## config.mk

```make
export PLATFORM = ihp-sg13g2
export DESIGN_NAME = uart_tx_cfg
export DESIGN_NICKNAME = d
export VERILOG_FILES = /design/src/rtl/uart_pkg.sv /design/src/rtl/uart_fifo.sv /design/src/rtl/uart_tx_cfg.sv
export SDC_FILE = /design/constraint.sdc
export NUM_CORES = 1
export LEC_CHECK = 0
export ABC_CLOCK_PERIOD_IN_PS = 4900
export BUFFER_PORTS_ARGS = -buffer_cell sg13g2_buf_2
export CORE_ASPECT_RATIO = 0.6
export CORE_MARGIN = 30
export CORE_UTILIZATION = 40
export DETAILED_ROUTE_END_ITERATION = 8
export REMOVE_ABC_BUFFERS = 1
export SLEW_MARGIN = 20
export SYNTH_ARGS = -nofsm -noshare
export SYNTH_HDL_FRONTEND = slang
export SYNTH_SLANG_ARGS = --single-unit
```

## constraint.sdc

```tcl
create_clock -name clk -period 4.9 [get_ports clk]
set_input_delay 0 -clock clk [delete_from_list [all_inputs] [get_ports clk]]
set_output_delay 0 -clock clk [all_outputs]
set_load 0.05 [all_outputs]
```

## src/rtl/uart_pkg.sv

```systemverilog
// Shared types and encodings for the configurable UART transmitter:
// FSM states, frame-format codes and frame-format helper functions.
package uart_pkg;

  typedef enum logic [2:0] {
    ST_IDLE   = 3'd0,
    ST_START  = 3'd1,
    ST_DATA   = 3'd2,
    ST_PARITY = 3'd3,
    ST_STOP   = 3'd4
  } state_e;

  localparam int OVERSAMPLE_DEF = 16;

  localparam logic [1:0] DB_5 = 2'b00;
  localparam logic [1:0] DB_6 = 2'b01;
  localparam logic [1:0] DB_7 = 2'b10;
  localparam logic [1:0] DB_8 = 2'b11;

  localparam logic [1:0] PM_NONE     = 2'b00;
  localparam logic [1:0] PM_EVEN     = 2'b01;
  localparam logic [1:0] PM_ODD      = 2'b10;
  localparam logic [1:0] PM_NONE_ALT = 2'b11;

  function automatic logic [2:0] last_bit_idx(input logic [1:0] dbits);
    case (dbits)
      DB_5:    return 3'd4;
      DB_6:    return 3'd5;
      DB_7:    return 3'd6;
      DB_8:    return 3'd7;
      default: return 3'd7;
    endcase
  endfunction

  function automatic logic parity_on(input logic [1:0] pmode);
    case (pmode)
      PM_EVEN:     return 1'b1;
      PM_ODD:      return 1'b1;
      PM_NONE:     return 1'b0;
      PM_NONE_ALT: return 1'b0;
      default:     return 1'b0;
    endcase
  endfunction

  // Only the bits actually sent contribute; odd parity is the inverse of even.
  function automatic logic parity_bit(input logic [7:0] word, input logic [1:0] dbits,
                                      input logic [1:0] pmode);
    logic [7:0] mask;
    mask = 8'hFF >> (2'd3 - dbits);
    return (^(word & mask)) ^ (pmode == PM_ODD);
  endfunction

endpackage

```

## src/rtl/uart_fifo.sv

```systemverilog
// Small synchronous FIFO for transmit words. dout shows the head entry,
// which is valid whenever empty is low; full/empty are registered flags.
module uart_fifo #(
  parameter int DEPTH = 4,
  parameter int WIDTH = 8
) (
  input  logic             clk,
  input  logic             rst_n,
  input  logic             push,
  input  logic [WIDTH-1:0] din,
  input  logic             pop,
  output logic [WIDTH-1:0] dout,
  output logic             full,
  output logic             empty
);

  localparam int AW = $clog2(DEPTH);
  localparam int CW = AW + 1;
  localparam logic [CW-1:0] DEPTH_C = CW'(DEPTH);

  logic [WIDTH-1:0] mem_q [DEPTH];
  logic [WIDTH-1:0] mem_d [DEPTH];
  logic [AW-1:0]    wr_ptr_q, wr_ptr_d;
  logic [AW-1:0]    rd_ptr_q, rd_ptr_d;
  logic [CW-1:0]    count_q, count_d;
  logic             full_q, full_d;
  logic             empty_q, empty_d;
  logic             push_ok_s, pop_ok_s;

  // Storage, pointer and occupancy next-state; pointers wrap naturally.
  always_comb begin
    push_ok_s = push && !full_q;
    pop_ok_s  = pop && !empty_q;
    mem_d     = mem_q;
    if (push_ok_s) begin
      mem_d[wr_ptr_q] = din;
      wr_ptr_d        = wr_ptr_q + AW'(1);
    end else begin
      wr_ptr_d = wr_ptr_q;
    end
    if (pop_ok_s) begin
      rd_ptr_d = rd_ptr_q + AW'(1);
    end else begin
      rd_ptr_d = rd_ptr_q;
    end
    case ({push_ok_s, pop_ok_s})
      2'b10:   count_d = count_q + CW'(1);
      2'b01:   count_d = count_q - CW'(1);
      default: count_d = count_q;
    endcase
    full_d  = (count_d == DEPTH_C);
    empty_d = (count_d == {CW{1'b0}});
  end

  // FIFO state registers.
  always_ff @(posedge clk or negedge rst_n) begin
    if (!rst_n) begin
      for (int i = 0; i < DEPTH; i++) begin
        mem_q[i] <= {WIDTH{1'b0}};
      end
      wr_ptr_q <= {AW{1'b0}};
      rd_ptr_q <= {AW{1'b0}};
      count_q  <= {CW{1'b0}};
      full_q   <= 1'b0;
      empty_q  <= 1'b1;
    end else begin
      mem_q    <= mem_d;
      wr_ptr_q <= wr_ptr_d;
      rd_ptr_q <= rd_ptr_d;
      count_q  <= count_d;
      full_q   <= full_d;
      empty_q  <= empty_d;
    end
  end

  assign dout  = mem_q[rd_ptr_q];
  assign full  = full_q;
  assign empty = empty_q;

endmodule

```

## src/rtl/uart_tx_cfg.sv

```systemverilog
// UART transmitter with a word FIFO and per-frame format (5-8 data bits,
// none/even/odd parity, 1/2 stop bits) latched when a word is popped.
module uart_tx_cfg
  import uart_pkg::*;
#(
  parameter int OVERSAMPLE = OVERSAMPLE_DEF,
  parameter int FIFO_DEPTH = 4
) (
  input  logic       clk,
  input  logic       rst_n,
  input  logic       s_tick,
  input  logic       tx_valid,
  output logic       tx_ready,
  input  logic [7:0] tx_data,
  input  logic [1:0] data_bits,
  input  logic [1:0] parity_mode,
  input  logic       stop2,
  output logic       tx,
  output logic       tx_busy,
  output logic       tx_done
);

  localparam int CW = $clog2(OVERSAMPLE);
  localparam logic [CW-1:0] CNT_LAST = CW'(OVERSAMPLE - 1);

  state_e        state_q, state_d;
  logic [CW-1:0] cnt_q, cnt_d, cnt_next_s;
  logic [2:0]    idx_q, idx_d;
  logic          stop_cnt_q, stop_cnt_d;
  logic [7:0]    word_q, word_d;
  logic [1:0]    dbits_q, dbits_d;
  logic [1:0]    pmode_q, pmode_d;
  logic          stop2_lat_q, stop2_lat_d;
  logic          tx_q, tx_d;
  logic          busy_q, busy_d;
  logic          done_q, done_d;
  logic          pop_s, bit_end_s;
  logic [7:0]    fifo_dout_s;
  logic          fifo_full_s, fifo_empty_s;

  uart_fifo #(.DEPTH(FIFO_DEPTH), .WIDTH(8)) u_fifo (
    .clk   (clk),
    .rst_n (rst_n),
    .push  (tx_valid),
    .din   (tx_data),
    .pop   (pop_s),
    .dout  (fifo_dout_s),
    .full  (fifo_full_s),
    .empty (fifo_empty_s)
  );

  // Frame sequencing; a bit period ends on the OVERSAMPLE-th s_tick.
  always_comb begin
    state_d    = state_q;
    idx_d      = idx_q;
    stop_cnt_d = stop_cnt_q;
    done_d     = 1'b0;
    pop_s      = 1'b0;
    bit_end_s  = s_tick && (cnt_q == CNT_LAST);
    if (!s_tick) begin
      cnt_next_s = cnt_q;
    end else if (cnt_q == CNT_LAST) begin
      cnt_next_s = {CW{1'b0}};
    end else begin
      cnt_next_s = cnt_q + CW'(1);
    end
    case (state_q)
      ST_IDLE: begin
        if (!fifo_empty_s) begin
          pop_s   = 1'b1;
          state_d = ST_START;
        end else begin
          state_d = ST_IDLE;
        end
      end
      ST_START: begin
        if (bit_end_s) begin
          state_d = ST_DATA;
          idx_d   = 3'd0;
        end else begin
          state_d = ST_START;
        end
      end
      ST_DATA: begin
        if (!bit_end_s) begin
          state_d = ST_DATA;
        end else if (idx_q != last_bit_idx(dbits_q)) begin
          idx_d = idx_q + 3'd1;
        end else if (parity_on(pmode_q)) begin
          state_d = ST_PARITY;
        end else begin
          state_d    = ST_STOP;
          stop_cnt_d = 1'b0;
        end
      end
      ST_PARITY: begin
        if (bit_end_s) begin
          state_d    = ST_STOP;
          stop_cnt_d = 1'b0;
        end else begin
          state_d = ST_PARITY;
        end
      end
      ST_STOP: begin
        if (!bit_end_s) begin
          state_d = ST_STOP;
        end else if (stop2_lat_q && !stop_cnt_q) begin
          stop_cnt_d = 1'b1;
        end else if (!fifo_empty_s) begin
          done_d  = 1'b1;
          pop_s   = 1'b1;
          state_d = ST_START;
        end else begin
          done_d  = 1'b1;
          state_d = ST_IDLE;
        end
      end
      default: state_d = ST_IDLE;
    endcase
    cnt_d = (state_q == ST_IDLE) ? {CW{1'b0}} : cnt_next_s;
  end

  // Word and frame format are captured only at the pop.
  always_comb begin
    if (pop_s) begin
      word_d      = fifo_dout_s;
      dbits_d     = data_bits;
      pmode_d     = parity_mode;
      stop2_lat_d = stop2;
    end else begin
      word_d      = word_q;
      dbits_d     = dbits_q;
      pmode_d     = pmode_q;
      stop2_lat_d = stop2_lat_q;
    end
  end

  // Line level follows the state being entered so tx moves with the state register.
  always_comb begin
    busy_d = (state_d != ST_IDLE);
    case (state_d)
      ST_START:  tx_d = 1'b0;
      ST_DATA:   tx_d = word_d[idx_d];
      ST_PARITY: tx_d = parity_bit(word_d, dbits_d, pmode_d);
      default:   tx_d = 1'b1;
    endcase
  end

  // Transmitter state registers.
  always_ff @(posedge clk or negedge rst_n) begin
    if (!rst_n) begin
      state_q     <= ST_IDLE;
      cnt_q       <= {CW{1'b0}};
      idx_q       <= 3'd0;
      stop_cnt_q  <= 1'b0;
      word_q      <= 8'h00;
      dbits_q     <= 2'b00;
      pmode_q     <= 2'b00;
      stop2_lat_q <= 1'b0;
      tx_q        <= 1'b1;
      busy_q      <= 1'b0;
      done_q      <= 1'b0;
    end else begin
      state_q     <= state_d;
      cnt_q       <= cnt_d;
      idx_q       <= idx_d;
      stop_cnt_q  <= stop_cnt_d;
      word_q      <= word_d;
      dbits_q     <= dbits_d;
      pmode_q     <= pmode_d;
      stop2_lat_q <= stop2_lat_d;
      tx_q        <= tx_d;
      busy_q      <= busy_d;
      done_q      <= done_d;
    end
  end

  assign tx       = tx_q;
  assign tx_busy  = busy_q;
  assign tx_done  = done_q;
  assign tx_ready = !fifo_full_s;

endmodule

```

## ihp-sg13g2_excerpts/config.mk

```make
# Some lines of ihp-sg13g2/config.mk
# A value set with ?= is a default, which the design's own settings replace.
export DONT_USE_CELLS += \
sg13g2_lgcp_1 \
sg13g2_sighold \
sg13g2_slgcp_1 \
sg13g2_dfrbp_2
export IO_PLACER_V ?= Metal2
export IO_PLACER_H ?= Metal3
export MIN_ROUTING_LAYER    ?= Metal2
export MAX_ROUTING_LAYER    ?= Metal5
```

## ihp-sg13g2_excerpts/tech.lef

```lef
# Some lines of ihp-sg13g2/lef/sg13g2_tech.lef
LAYER Metal1
  TYPE ROUTING ;
  DIRECTION HORIZONTAL ;
  PITCH 0.42 ;
  WIDTH 0.16 ;
END Metal1
LAYER Metal2
  TYPE ROUTING ;
  DIRECTION VERTICAL ;
  PITCH 0.48 ;
  WIDTH 0.20 ;
END Metal2
LAYER Metal3
  TYPE ROUTING ;
  DIRECTION HORIZONTAL ;
  PITCH 0.42 ;
  WIDTH 0.20 ;
END Metal3
LAYER Metal4
  TYPE ROUTING ;
  DIRECTION VERTICAL ;
  PITCH 0.48 ;
  WIDTH 0.20 ;
END Metal4
LAYER Metal5
  TYPE ROUTING ;
  DIRECTION HORIZONTAL ;
  PITCH 0.42 ;
  WIDTH 0.20 ;
END Metal5
# Some lines of ihp-sg13g2/lef/sg13g2_stdcell.lef
SITE CoreSite
  CLASS CORE ;
  SIZE 0.48 BY 3.78 ;
END CoreSite
```

## ihp-sg13g2_excerpts/setRC.tcl

```tcl
# Some lines of ihp-sg13g2/setRC.tcl
# Resistance in kohm and capacitance in pF, per um of wire. Final timing uses extracted values instead.
set_layer_rc -layer Metal2 -resistance 2.53519E-03 -capacitance 1.69121E-04
set_layer_rc -layer Metal3 -resistance 1.54329E-03 -capacitance 1.82832E-04
set_layer_rc -layer Metal4 -resistance 6.31424E-04 -capacitance 1.66454E-04
set_layer_rc -layer Metal5 -resistance 6.84051E-04 -capacitance 8.57431E-05
set_wire_rc -signal -resistance 2.07259E-03 -capacitance 1.73072E-04
set_wire_rc -clock -resistance 2.48603E-03 -capacitance 1.44812E-04
```

## ihp-sg13g2_excerpts/cells.lib

```liberty
/* An excerpt, not the whole library; the values are those that the flow read. It holds, for a
   selection of cell families, the type with the most instances after synthesis (run 1). Some cells
   of the worst setup path after synthesis (run 1) are included. Some of that path's arcs have their
   delay table, in full. Other cells, attributes and tables are omitted. */
/* ihp-sg13g2/lib/sg13g2_stdcell_typ_1p20V_25C.lib */
library (sg13g2_stdcell_typ_1p20V_25C) {
  delay_model : table_lookup;
  capacitive_load_unit (1,pf);
  leakage_power_unit : "1pW";
  time_unit : "1ns";
  voltage_unit : "1V";
  input_threshold_pct_fall : 50;
  input_threshold_pct_rise : 50;
  nom_temperature : 25;
  nom_voltage : 1.2;
  output_threshold_pct_fall : 50;
  output_threshold_pct_rise : 50;
  slew_lower_threshold_pct_fall : 20;
  slew_lower_threshold_pct_rise : 20;
  slew_upper_threshold_pct_fall : 80;
  slew_upper_threshold_pct_rise : 80;
  operating_conditions (sg13g2_stdcell_typ_1p20V_25C) {
    process : 1;
    temperature : 25;
    voltage : 1.2;
  }
  lu_table_template (TIMING_DELAY_7x7ds1) {
    variable_1 : input_net_transition;
    variable_2 : total_output_net_capacitance;
  }
  cell (sg13g2_and4_2) {
    area : 16.3296;
    pin (X) {
      direction : "output";
      function : "(A*B*C*D)";
      timing () {
        related_pin : "B";
        timing_sense : positive_unate;
        timing_type : combinational;
        cell_rise (TIMING_DELAY_7x7ds1) {
          index_1 ("0.0186, 0.0966, 0.174, 0.3294, 0.6408, 1.263, 2.5074");
          index_2 ("0.001, 0.0468, 0.078, 0.1296, 0.216, 0.36, 0.6");
          values ( \
            "0.155848, 0.25536, 0.30266, 0.376285, 0.496737, 0.69657, 1.02923", \
            "0.186775, 0.286222, 0.333966, 0.40784, 0.528726, 0.729299, 1.0614", \
            "0.213057, 0.31363, 0.361474, 0.435589, 0.556512, 0.756445, 1.08883", \
            "0.255704, 0.359395, 0.407489, 0.482379, 0.603375, 0.803227, 1.13588", \
            "0.320903, 0.430683, 0.48027, 0.554422, 0.675076, 0.875278, 1.20759", \
            "0.414826, 0.538418, 0.589043, 0.663242, 0.784082, 0.982781, 1.3152", \
            "0.547761, 0.693038, 0.749237, 0.828113, 0.949777, 1.14785, 1.47862" \
          );
        }
      }
    }
    pin (A) {
      direction : "input";
      capacitance : 0.00237367;
    }
    pin (B) {
      direction : "input";
      capacitance : 0.00249258;
    }
    pin (C) {
      direction : "input";
      capacitance : 0.00249039;
    }
    pin (D) {
      direction : "input";
      capacitance : 0.0024971;
    }
  }
  cell (sg13g2_dfrbpq_1) {
    area : 48.9888;
    cell_leakage_power : 510.516;
    pin (Q) {
      direction : "output";
      function : "IQ";
    }
    pin (CLK) {
      direction : "input";
      capacitance : 0.00276968;
    }
    pin (D) {
      direction : "input";
      capacitance : 0.00141962;
    }
    pin (RESET_B) {
      direction : "input";
      capacitance : 0.00508666;
    }
    ff (IQ,IQN) {
      clear : "RESET_B'";
      clocked_on : "CLK";
      next_state : "D";
    }
  }
  cell (sg13g2_inv_1) {
    area : 5.4432;
    cell_leakage_power : 63.0032;
    pin (Y) {
      direction : "output";
      function : "!(A)";
    }
    pin (A) {
      direction : "input";
      capacitance : 0.00286745;
    }
  }
  cell (sg13g2_mux2_1) {
    area : 18.144;
    cell_leakage_power : 246.339;
    pin (X) {
      direction : "output";
      function : "(!S*A0)+(S*A1)";
    }
    pin (A0) {
      direction : "input";
      capacitance : 0.00278055;
    }
    pin (A1) {
      direction : "input";
      capacitance : 0.00288461;
    }
    pin (S) {
      direction : "input";
      capacitance : 0.00505031;
    }
  }
  cell (sg13g2_nor2_1) {
    area : 7.2576;
    cell_leakage_power : 82.9235;
    pin (Y) {
      direction : "output";
      function : "!(A+B)";
    }
    pin (A) {
      direction : "input";
      capacitance : 0.00304068;
    }
    pin (B) {
      direction : "input";
      capacitance : 0.00291906;
    }
  }
  cell (sg13g2_nor3_1) {
    area : 9.072;
    pin (Y) {
      direction : "output";
      function : "!(A+B+C)";
      timing () {
        related_pin : "A";
        timing_sense : negative_unate;
        timing_type : combinational;
        cell_rise (TIMING_DELAY_7x7ds1) {
          index_1 ("0.0186, 0.0966, 0.174, 0.3294, 0.6408, 1.263, 2.5074");
          index_2 ("0.001, 0.0234, 0.039, 0.0648, 0.108, 0.18, 0.3");
          values ( \
            "0.0767666, 0.275602, 0.412142, 0.637529, 1.01487, 1.64369, 2.69153", \
            "0.10234, 0.302984, 0.439952, 0.666129, 1.04405, 1.67329, 2.72087", \
            "0.117871, 0.324683, 0.461865, 0.68812, 1.06613, 1.6956, 2.74491", \
            "0.138629, 0.36402, 0.503558, 0.730314, 1.10864, 1.73853, 2.78774", \
            "0.162883, 0.429912, 0.579687, 0.813857, 1.19485, 1.82446, 2.87327", \
            "0.189889, 0.530382, 0.701577, 0.958264, 1.3575, 1.99605, 3.04455", \
            "0.23146, 0.67351, 0.885641, 1.18532, 1.63072, 2.31122, 3.38852" \
          );
        }
      }
    }
    pin (A) {
      direction : "input";
      capacitance : 0.00301098;
    }
    pin (B) {
      direction : "input";
      capacitance : 0.00302226;
    }
    pin (C) {
      direction : "input";
      capacitance : 0.00289876;
    }
  }
  cell (sg13g2_or4_1) {
    area : 14.5152;
    pin (X) {
      direction : "output";
      function : "(A+B+C+D)";
      timing () {
        related_pin : "B";
        timing_sense : positive_unate;
        timing_type : combinational;
        cell_fall (TIMING_DELAY_7x7ds1) {
          index_1 ("0.0186, 0.0966, 0.174, 0.3294, 0.6408, 1.263, 2.5074");
          index_2 ("0.001, 0.0234, 0.039, 0.0648, 0.108, 0.18, 0.3");
          values ( \
            "0.181325, 0.268258, 0.309495, 0.371542, 0.469797, 0.630878, 0.897487", \
            "0.207851, 0.294941, 0.336359, 0.39829, 0.496781, 0.65741, 0.924235", \
            "0.227657, 0.315357, 0.35701, 0.419156, 0.517663, 0.678368, 0.945088", \
            "0.258387, 0.349032, 0.391333, 0.45422, 0.553224, 0.714335, 0.981001", \
            "0.302247, 0.398725, 0.442148, 0.507058, 0.606433, 0.768389, 1.03559", \
            "0.357029, 0.466293, 0.512459, 0.57855, 0.680087, 0.842298, 1.10993", \
            "0.432133, 0.563084, 0.615348, 0.686853, 0.790873, 0.955316, 1.22272" \
          );
        }
      }
    }
    pin (A) {
      direction : "input";
      capacitance : 0.00258785;
    }
    pin (B) {
      direction : "input";
      capacitance : 0.00249715;
    }
    pin (C) {
      direction : "input";
      capacitance : 0.00246439;
    }
    pin (D) {
      direction : "input";
      capacitance : 0.00238229;
    }
  }
}
```

# --- Use of the excerpt's cells after synthesis (run 1) ---
synth_cell_usage:
  columns: ["lib_cell", "n", "total_area_um2"]
  rows:
  - ["dfrbpq_1", 68, 3331.2]
  - ["mux2_1", 38, 689.5]
  - ["inv_1", 20, 108.9]
  - ["nor2_1", 15, 108.9]
  - ["nor3_1", 5, 45.4]
  - ["and4_2", 1, 16.3]
  - ["or4_1", 1, 14.5]
  - ["other types (27)", 128, 1825.2]
  - ["total", 276, 6139.8]

# --- Worst setup path after synthesis (run 1), arc by arc ---
# OpenSTA, ideal clock, no wires.
synth_path_start:
  path_kind: "reg2reg"
  launch_clock_arrival_ns: 0.0000
synth_path_arcs:
  columns: ["lib_cell", "pins", "edge_in_out", "input_slew_ns", "fanout", "output_load_pF", "cell_delay_ns", "t_out_ns"]
  rows:
  - ["dfrbpq_1", "CLK->Q", "rise->rise", 0.0000, 4, 0.0146, 0.1868, 0.1868]
  - ["and4_2", "B->X", "rise->rise", 0.0692, 4, 0.0144, 0.2051, 0.3919]
  - ["nand3_1", "B->Y", "rise->fall", 0.0646, 2, 0.0089, 0.1181, 0.5100]
  - ["a21oi_2", "A2->Y", "fall->rise", 0.1045, 5, 0.0327, 0.1781, 0.6880]
  - ["buf_8", "A->X", "rise->rise", 0.1625, 10, 0.0509, 0.1349, 0.8230]
  - ["mux2_2", "S->X", "rise->fall", 0.0444, 4, 0.0155, 0.1959, 1.0189]
  - ["xor2_1", "A->X", "fall->fall", 0.0554, 2, 0.0062, 0.1156, 1.1345]
  - ["nor3_1", "A->Y", "fall->rise", 0.0608, 1, 0.0030, 0.1084, 1.2429]
  - ["nor4_1", "B->Y", "rise->fall", 0.0831, 1, 0.0025, 0.0615, 1.3044]
  - ["or4_1", "B->X", "fall->fall", 0.0381, 1, 0.0014, 0.1896, 1.4940]
synth_path_end:
  t_arrival_ns: 1.4940
  t_required_ns: 4.7761
  path_slack_ns: 3.2821

==> run summary, run 1 <==
## Route
- 6.27 — routed vias/inst
- 9790 um — Detailed Route WL
- 2195 — routed vias
- 92 — drt initial violations
- 0 — DRC errors left
- 4 — first-pass iteration count of the detailed router
- 0 — final antenna-violating net count
- 28.0 um — Routed WL per cell

## STA
- no — unrepaired setup endpoints after global routing
- 0.634 — remaining max-slew budget at the tightest pin
- 0.00671 ns — worst-case clock skew
- 0 — max-slew violations
- 0 ns — setup total negative slack
- 2.79 ns — final setup slack of the worst path
- 0.474 GHz — highest clock rate
- 0 — Hold Vio Cnt, Final
- 0.431 — final clock period utilization by the worst path
- 0.918 ns — Slew @ Worst Pin
- 0 — final setup violating endpoints
- 0.0248 ns — worst hold-check slack
- 1 — max-fanout violation count
- 2.11 ns — shortest clock period the worst path allows after layout

## Global route
- 0 — Metal4 track utilization from global routing
- 0.0410 — global router's overall resource usage
- 15800 um — global-route wire length before repair
- Metal2 — most crowded layer after global routing
- 0.0773 — Metal3 demand-to-capacity share in global routing
- 17 — pin count of the biggest net entering global routing
- 0 — grt ovf
- 0.0874 — Metal2 Use GR
- 0 — initial antenna violation count
- 2510 — vias in the first global route

## Setup path
- 10 — r2r worst-path depth
- cnt_q[0]$_DFFE_PN0P_ — beginning of the worst register-to-register path
- 2.79 ns — Worst R2R Setup Slack
- 2.28 ns — Worst Path Arrival
- 5.07 ns — Data required, critical path
- reg2reg — kind of critical path
- tx$_DFF_PN1_ — reg-to-reg critical path endpoint
- flip-flop — launching element type of the critical path
- flip-flop — type of destination of the critical path
- 7 — Crit Path Max Fanout

## Logic synthesis
- 22.2 um2 — post-synthesis average cell area
- dfrbpq_1 — most common flop cell mapped by yosys
- 1 — synthesis warning total
- dfrbpq_1 (54%), mux2_1 (11%), mux4_1 (5.6%) — leading post-synthesis cells by cell area
- 0.00614 mm2 — netlist area before placement
- 34 — Cell variety after synth
- 0.543 — register area share after synthesis
- 68 — number of synthesized register bits
- 0.543 — area share of the leading cell type in the synthesized netlist
- 276 — gate count of the mapped netlist
- dfrbpq_1 — Synth area leader

## Placement
- 7430 um — detailed-placement wirelength estimate
- 0.00633 mm2 — area after detailed placement
- 20 — Port Buffer Count
- 0.487 — final RePlAce weighted congestion
- 2.80 ns — worst slack, placed

## Pwr
- 538 nW — total leakage power
- 636 uW — Switch Pwr
- 0.457 — Flop pwr share
- 4610 uV — worst IR drop on VDD
- 0.262 — part of the total power dissipated in the clock network
- 0.240 — share of total power consumed by net switching
- 0.282 — part of the power in combinational logic
- 2.02 mW — internal power
- 360 mW/mm2 — Cell Pwr Density

## Clock tree
- 17 — cts bufs inserted
- 0 — CTS-repair resized insts
- 0.03 ns — clock slew seen by the registers of the worst setup and hold paths
- buf_8 — cell chosen for the clock root
- 0.29 ns — insertion delay of the later-clocked pin in the worst-skew pair
- 4 — depth of the CTS H-tree
- 2 — maximum root-to-sink buffer count
- built — CTS tree
- 68 — TritonCTS Sinks

## Floorplan
- 25 — Placement Rows
- 0.408 — effective utilization at floorplan
- 220 um — overall die width
- 156 um — die boundary height
- 0 — number of well taps
- 0.0343 mm2 — overall die area
- 21 — I/O pin total
- 0.0151 mm2 — Core Box Area

## Hold path
- 4 — hold depth
- pmode_q[1]$_DFF_PN0_ — sink of the worst hold path
- in2reg — class of the worst hold path
- parity_mode[1] — startpoint of the worst hold path

## Finish
- 20.2% — Area growth syn-to-layout
- 357 — number of nets in the finished design
- 0 — antenna cells
- 0.160 — layout cell share with drive strength beyond 1
- 0.00738 mm2 — Design Area, Final

## Flow run
- 0 — Max Cap Violations

## Status
- max-fanout violations — violations in the final reports
- finished with violations — run status

-- worst max-delay path: stages (launching register included) --
cell and delay (ns):
dfrbpq_1 0.22, and4_2 0.22, nand3_1 0.15, a21oi_2 0.20, buf_1 0.21, buf_1 0.24, mux2_2 0.24, xor2_1 0.12
nor3_1 0.14, nor4_1 0.08, or4_1 0.20
-- synthesized netlist by cell type (2+ instances only) --
library cell / count
nor3_1: 5
buf_8: 4
mux4_1: 9
a22oi_1: 3
mux2_2: 14
nand3_1: 10
mux2_1: 38
a21o_1: 3
nand2_1: 12
xnor2_1: 14
nor2_1: 15
a21oi_1: 7
nand4_1: 4
o21ai_1: 6
a221oi_1: 2
xor2_1: 11
or2_1: 3
nand2b_1: 5
inv_1: 20
and2_1: 5
nor2b_1: 3
nor4_1: 4
dfrbpq_1: 68
-- worst max-delay path by stage --
| stage | to | slack [ns] | start | depth (start not counted) |
|---|---|---|---|---|
| after detailed placement | tx$_DFF_PN1_ | 2.80 | cnt_q[0]$_DFFE_PN0P_ | 10 |
| after global placement | tx$_DFF_PN1_ | 2.89 | cnt_q[0]$_DFFE_PN0P_ | 10 |
| after CTS | tx$_DFF_PN1_ | 2.79 | cnt_q[0]$_DFFE_PN0P_ | 10 |
| after global routing | tx$_DFF_PN1_ | 2.66 | cnt_q[0]$_DFFE_PN0P_ | 10 |
| final | tx$_DFF_PN1_ | 2.79 | cnt_q[0]$_DFFE_PN0P_ | 10 |
| after floorplan | tx$_DFF_PN1_ | 3.08 | cnt_q[1]$_DFFE_PN0P_ | 9 |
-- cells by family (layout without fill, tap and decap cells) --
logic type,after synthesis,in the layout,synth area share
muxes,61,61,0.214
AOI/OAI and AO/OA,22,22,0.0378
buffers and inverters,25,99,0.0346
and+or+nand+nor,75,75,0.112
DFF,68,68,0.543
xor gates and xnor gates,25,25,0.0591
-- layout make-up --
class / instances / area (um2)
Multi-Input combinational cell: 183 / 2600
Sequential cell: 68 / 3330
Timing Repair Buffer: 50 / 526
Clock buffer: 17 / 749
Inverter: 20 / 109
Clock inverter: 12 / 65.3
Fill cell: 828 / 7680
-- per-layer routing --
layer	share of wire	wire (um)	vias to the layer above
Metal1	-	-	1178
Metal2	0.47	4570	993
Metal3	0.52	5140	24
Metal4	0.0086	84	0
Metal5	0	0	-
-- power by group through the flow --
stage	Combinational, mW	Sequential [mW]	Clock, mW
6_report	0.748	1.21	0.695
5_1_grt	0.812	1.23	0.731
4_1_cts	0.750	1.21	0.705
3_5_place_dp	0.740	1.22	0
3_3_place_gp	0.723	1.21	0
2_1_floorplan	0.587	1.20	0
-- state kept, by name, summed over array words and instances, names as in the netlist, 2 cells and up --
name / count
state_q: 3
pmode_q: 2
u_fifo.wr_ptr_q: 2
u_fifo.rd_ptr_q: 2
dbits_q: 2
u_fifo.mem_q: 32
u_fifo.count_q: 3
cnt_q: 4
word_q: 8
idx_q: 3
-- cell usage in the layout (no fill, tap or decap), types with 12 or more instances in the layout --
cell	n
buf_16	16
nand2_1	12
buf_2	20
buf_1	16
dlygate4sd3_1	14
dfrbpq_1	68
nor2_1	15
mux2_1	38
inv_1	32
mux2_2	14
xnor2_1	14
-- through the flow --
| step | std cells | power, mW | utilization |
|---|---|---|---|
| after global routing | 350 | 2.78 | 0.490 |
| after CTS | 350 | 2.67 | 0.490 |
| final | 350 | 2.66 | 0.490 |
| after detailed placement | 307 | 1.96 | 0.421 |
| after floorplan | 271 | 1.79 | - |
| after global placement | 307 | 1.94 | 0.421 |
-- repair_timing --
action | in CTS | in global routing
hold buffers | 14 | 0
setup buffers | 0 | 0
hold endpoints to repair | 41 | 0
No activity file was read; power rests on OpenSTA's default activity.
==> run 2, diff against run 1 <==
--- a/config.mk
+++ b/config.mk
@@ -5,7 +5,8 @@
 export SDC_FILE = /design/constraint.sdc
 export NUM_CORES = 1
 export LEC_CHECK = 0
-export ABC_CLOCK_PERIOD_IN_PS = 4900
+export ABC_AREA = 1
+export ABC_CLOCK_PERIOD_IN_PS = 1750
 export BUFFER_PORTS_ARGS = -buffer_cell sg13g2_buf_2
 export CORE_ASPECT_RATIO = 0.6
 export CORE_MARGIN = 30
==> constraint.sdc (replaced) <==
create_clock -name clk -period 1.75 [get_ports clk]
set_input_delay 0 -clock clk [delete_from_list [all_inputs] [get_ports clk]]
set_output_delay 0 -clock clk [all_outputs]
set_load 0.05 [all_outputs]
==> run summary, run 2 <==
## Status
- finished with violations — run status
- max-fanout violations — violations in the final reports

## Setup path
- state_q[0]$_DFF_PN0_ — worst setup path start
- 1.79 ns — Worst Path Arrival, -0.49 ns
- flip-flop — type of destination of the critical path
- state_q[0]$_DFF_PN0_ — beginning of the worst register-to-register path
- flip-flop — launching element type of the critical path
- 1.93 ns — Data required, critical path, -3.14 ns
- 7 — Crit Path Max Fanout, unchanged
- reg2reg — kind of critical path

## Finish
- 22.5% — Area growth syn-to-layout
- 502 — Post-Layout Cell Count, +43%
- nand2_1 (117), dfrbpq_1 (67), inv_1 (54) — top library cells by usage in the layout, fill and taps aside
- 32 — number of flip-flops under the largest register name, unchanged
- 0.108 — layout cell share with drive strength beyond 1, -0.0524
- nand2_1 — most frequent standard cell in the layout excluding fill and tap cells
- 0 — antenna cells, unchanged
- u_fifo.mem_q — most flop-heavy register
- 509 — number of nets in the finished design, +43%
- u_fifo.mem_q (32), word_q (8), cnt_q (4) — Top Registers
- 873 — Filler Cell Count, +5.4%

## Route
- 5.86 — routed vias/inst, -6.6%
- 4 — first-pass iteration count of the detailed router, unchanged
- 2941 — routed vias, +34%
- 129 — drt initial violations, +40%
- 22.3 um — Routed WL per cell, -20%
- 0 — DRC errors left, unchanged
- 11200 um — Detailed Route WL, +14%
- 0 — final antenna-violating net count, unchanged

## Floorplan
- 157 um — die boundary height, +0.47%
- 0.0152 mm2 — Core Box Area, +0.90%
- 21 — I/O pin total, unchanged
- 221 um — overall die width, +0.56%
- 0.0347 mm2 — overall die area, +1.0%
- 25 — Placement Rows, unchanged
- 0 — number of well taps, unchanged
- 0.410 — effective utilization at floorplan, +0.00256

## STA
- 0 — Hold Vio Cnt, Final, unchanged
- 1 — max-fanout violation count, unchanged
- 0 — final setup violating endpoints, unchanged
- 0.623 GHz — highest clock rate, +32%
- 0.0446 ns — worst hold-check slack, +0.0198 ns
- 0.144 ns — final setup slack of the worst path, -2.64 ns
- 0.00693 ns — worst-case clock skew, +0.000217 ns
- 1.61 ns — shortest clock period the worst path allows after layout, -0.506 ns
- yes — unrepaired setup endpoints after global routing
- 0.904 — remaining max-slew budget at the tightest pin, +0.270
- 0.241 ns — Slew @ Worst Pin, -0.677 ns
- 0 — max-slew violations, unchanged
- 0.918 — final clock period utilization by the worst path, +0.487

## Pwr
- 523 nW — total leakage power, -2.7%
- 7.09 mW — Final Power, +170%
- 928 mW/mm2 — Cell Pwr Density, +160%
- 32400 uV — worst IR drop on VDD, +600%

## Logic synthesis
- 14.9 um2 — post-synthesis average cell area, -33%
- 0.534 — area share of the leading cell type in the synthesized netlist, -0.00820
- 0.534 — register area share after synthesis, -0.00820
- 23 — Cell variety after synth, -32%
- 1 — synthesis warning total, unchanged
- nand2_1 — most used standard cell by instance count after synthesis
- dfrbpq_1 (53%), nand2_1 (14%), nand3_1 (6.8%) — leading post-synthesis cells by cell area
- nand2_1 (121), dfrbpq_1 (68), nand3_1 (47) — top cell types by occurrence after synthesis
- dfrbpq_1 — most common flop cell mapped by yosys
- dfrbpq_1 — Synth area leader
- 68 — number of synthesized register bits, unchanged
- 0.00623 mm2 — netlist area before placement, +1.5%
- 419 — gate count of the mapped netlist, +52%

## Global route
- 17 — pin count of the biggest net entering global routing, unchanged
- 0 — initial antenna violation count, unchanged
- 0.0454 — global router's overall resource usage, +0.00437
- 18200 um — global-route wire length before repair, +15%
- 3087 — vias in the first global route, +23%
- 0 — grt ovf, unchanged

## Flow run
- 0 — Max Cap Violations, unchanged

## Placement
- 457 — cell count after placement, +49%
- 8430 um — detailed-placement wirelength estimate, +13%
- 0.121 ns — worst slack, placed, -2.68 ns
- 20 — Port Buffer Count, unchanged
- 0.474 — final RePlAce weighted congestion, -2.8%

## Clock tree
- built — CTS tree
- 0.03 ns — clock slew seen by the registers of the worst setup and hold paths, about the same
- buf_8 — cell chosen for the clock root
- 4 — depth of the CTS H-tree, unchanged
- 0.29 ns — insertion delay of the later-clocked pin in the worst-skew pair, about the same
- 17 — cts bufs inserted, unchanged
- 68 — TritonCTS Sinks, unchanged
- 2 — maximum root-to-sink buffer count, unchanged

## Hold path
- data_bits[1] — startpoint of the worst hold path
- in2reg — class of the worst hold path

[run 2: timing repair]
action                                 in CTS  in global routing
hold buffers                               15                  0
setup endpoints to repair                   0                  3
resized for setup                           0                  9
setup buffers                               0                  1
endpoints found under the hold margin      46                  0
[run 2: worst paths after layout]
check,to,slack (ns),cells past startpoint
worst max-delay path,tx$_DFF_PN1_,0.14,15
worst min-delay path,dbits_q[1]$_DFF_PN0_,0.04,5
worst max register to register,tx$_DFF_PN1_,0.14,15
worst min register to register,u_fifo.mem_q[3]$_DFFE_PN0P_,0.29,2
max in group asynchronous,u_fifo.wr_ptr_q[0]$_DFFE_PN0P_,0.91,4
min in group asynchronous,idx_q[1]$_DFF_PN0_,0.33,2
[run 2: cells by family (layout without fill, tap and decap cells)]
group | count (synthesis) | count (layout) | synth area share
and+or+nand+nor | 215 | 215 | 0.279
DFF | 68 | 68 | 0.534
AOI/OAI and AO/OA | 63 | 63 | 0.0937
buffers and inverters | 59 | 142 | 0.0597
xor gates and xnor gates | 12 | 12 | 0.0279
muxes | 2 | 2 | 0.00582
[run 2: metrics by stage]
stage | utilization | setup TNS, ns | instance area, um2
3_5_place_dp | 0.430 | 0 | 6530
3_3_place_gp | 0.430 | 0 | 6530
5_1_grt | 0.502 | -0.103 | 7640
6_report | 0.502 | 0 | 7640
2_1_floorplan | - | 0 | 6100
4_1_cts | 0.500 | 0 | 7590
[run 2: report_power, final]
| group | total (mW) | switching (mW) | internal (mW) |
|---|---|---|---|
| combinational | 1.90 | 1.14 | 0.761 |
| sequential | 3.24 | 0.236 | 3.01 |
| clock | 1.95 | 0.559 | 1.39 |
| total | 7.09 | 1.93 | 5.15 |
[run 2: per-layer routing]
layer,share of wire,track usage,wire [um],up-vias
Metal1,-,-,-,1565
Metal2,0.47,0.0966,5210,1335
Metal3,0.52,0.0853,5780,41
Metal4,0.016,0.000512,179,0
Metal5,0,0,0,-
[run 2: final cells by class]
type	instances	area (um2)	area share
Clock buffer	17	749	0.0981
Clock inverter	12	65.3	0.00856
Sequential cell	68	3330	0.437
Multi-Input combinational cell	292	2550	0.333
Inverter	43	236	0.0309
Timing Repair Buffer	70	706	0.0924
[run 2: critical path, cell delays in order, from the launching register on]
cell and delay, ns:
dfrbpq_1 0.20, inv_2 0.05, nand3_1 0.12, nor2b_1 0.10, nand2_2 0.07, nand2_2 0.08, nand2_2 0.10, buf_4 0.12
nand2_1 0.04, nand2_1 0.11, nand3_1 0.07, nand3_1 0.16, xnor2_1 0.13, nand2_1 0.04, nand3_1 0.07, nand2_1 0.04
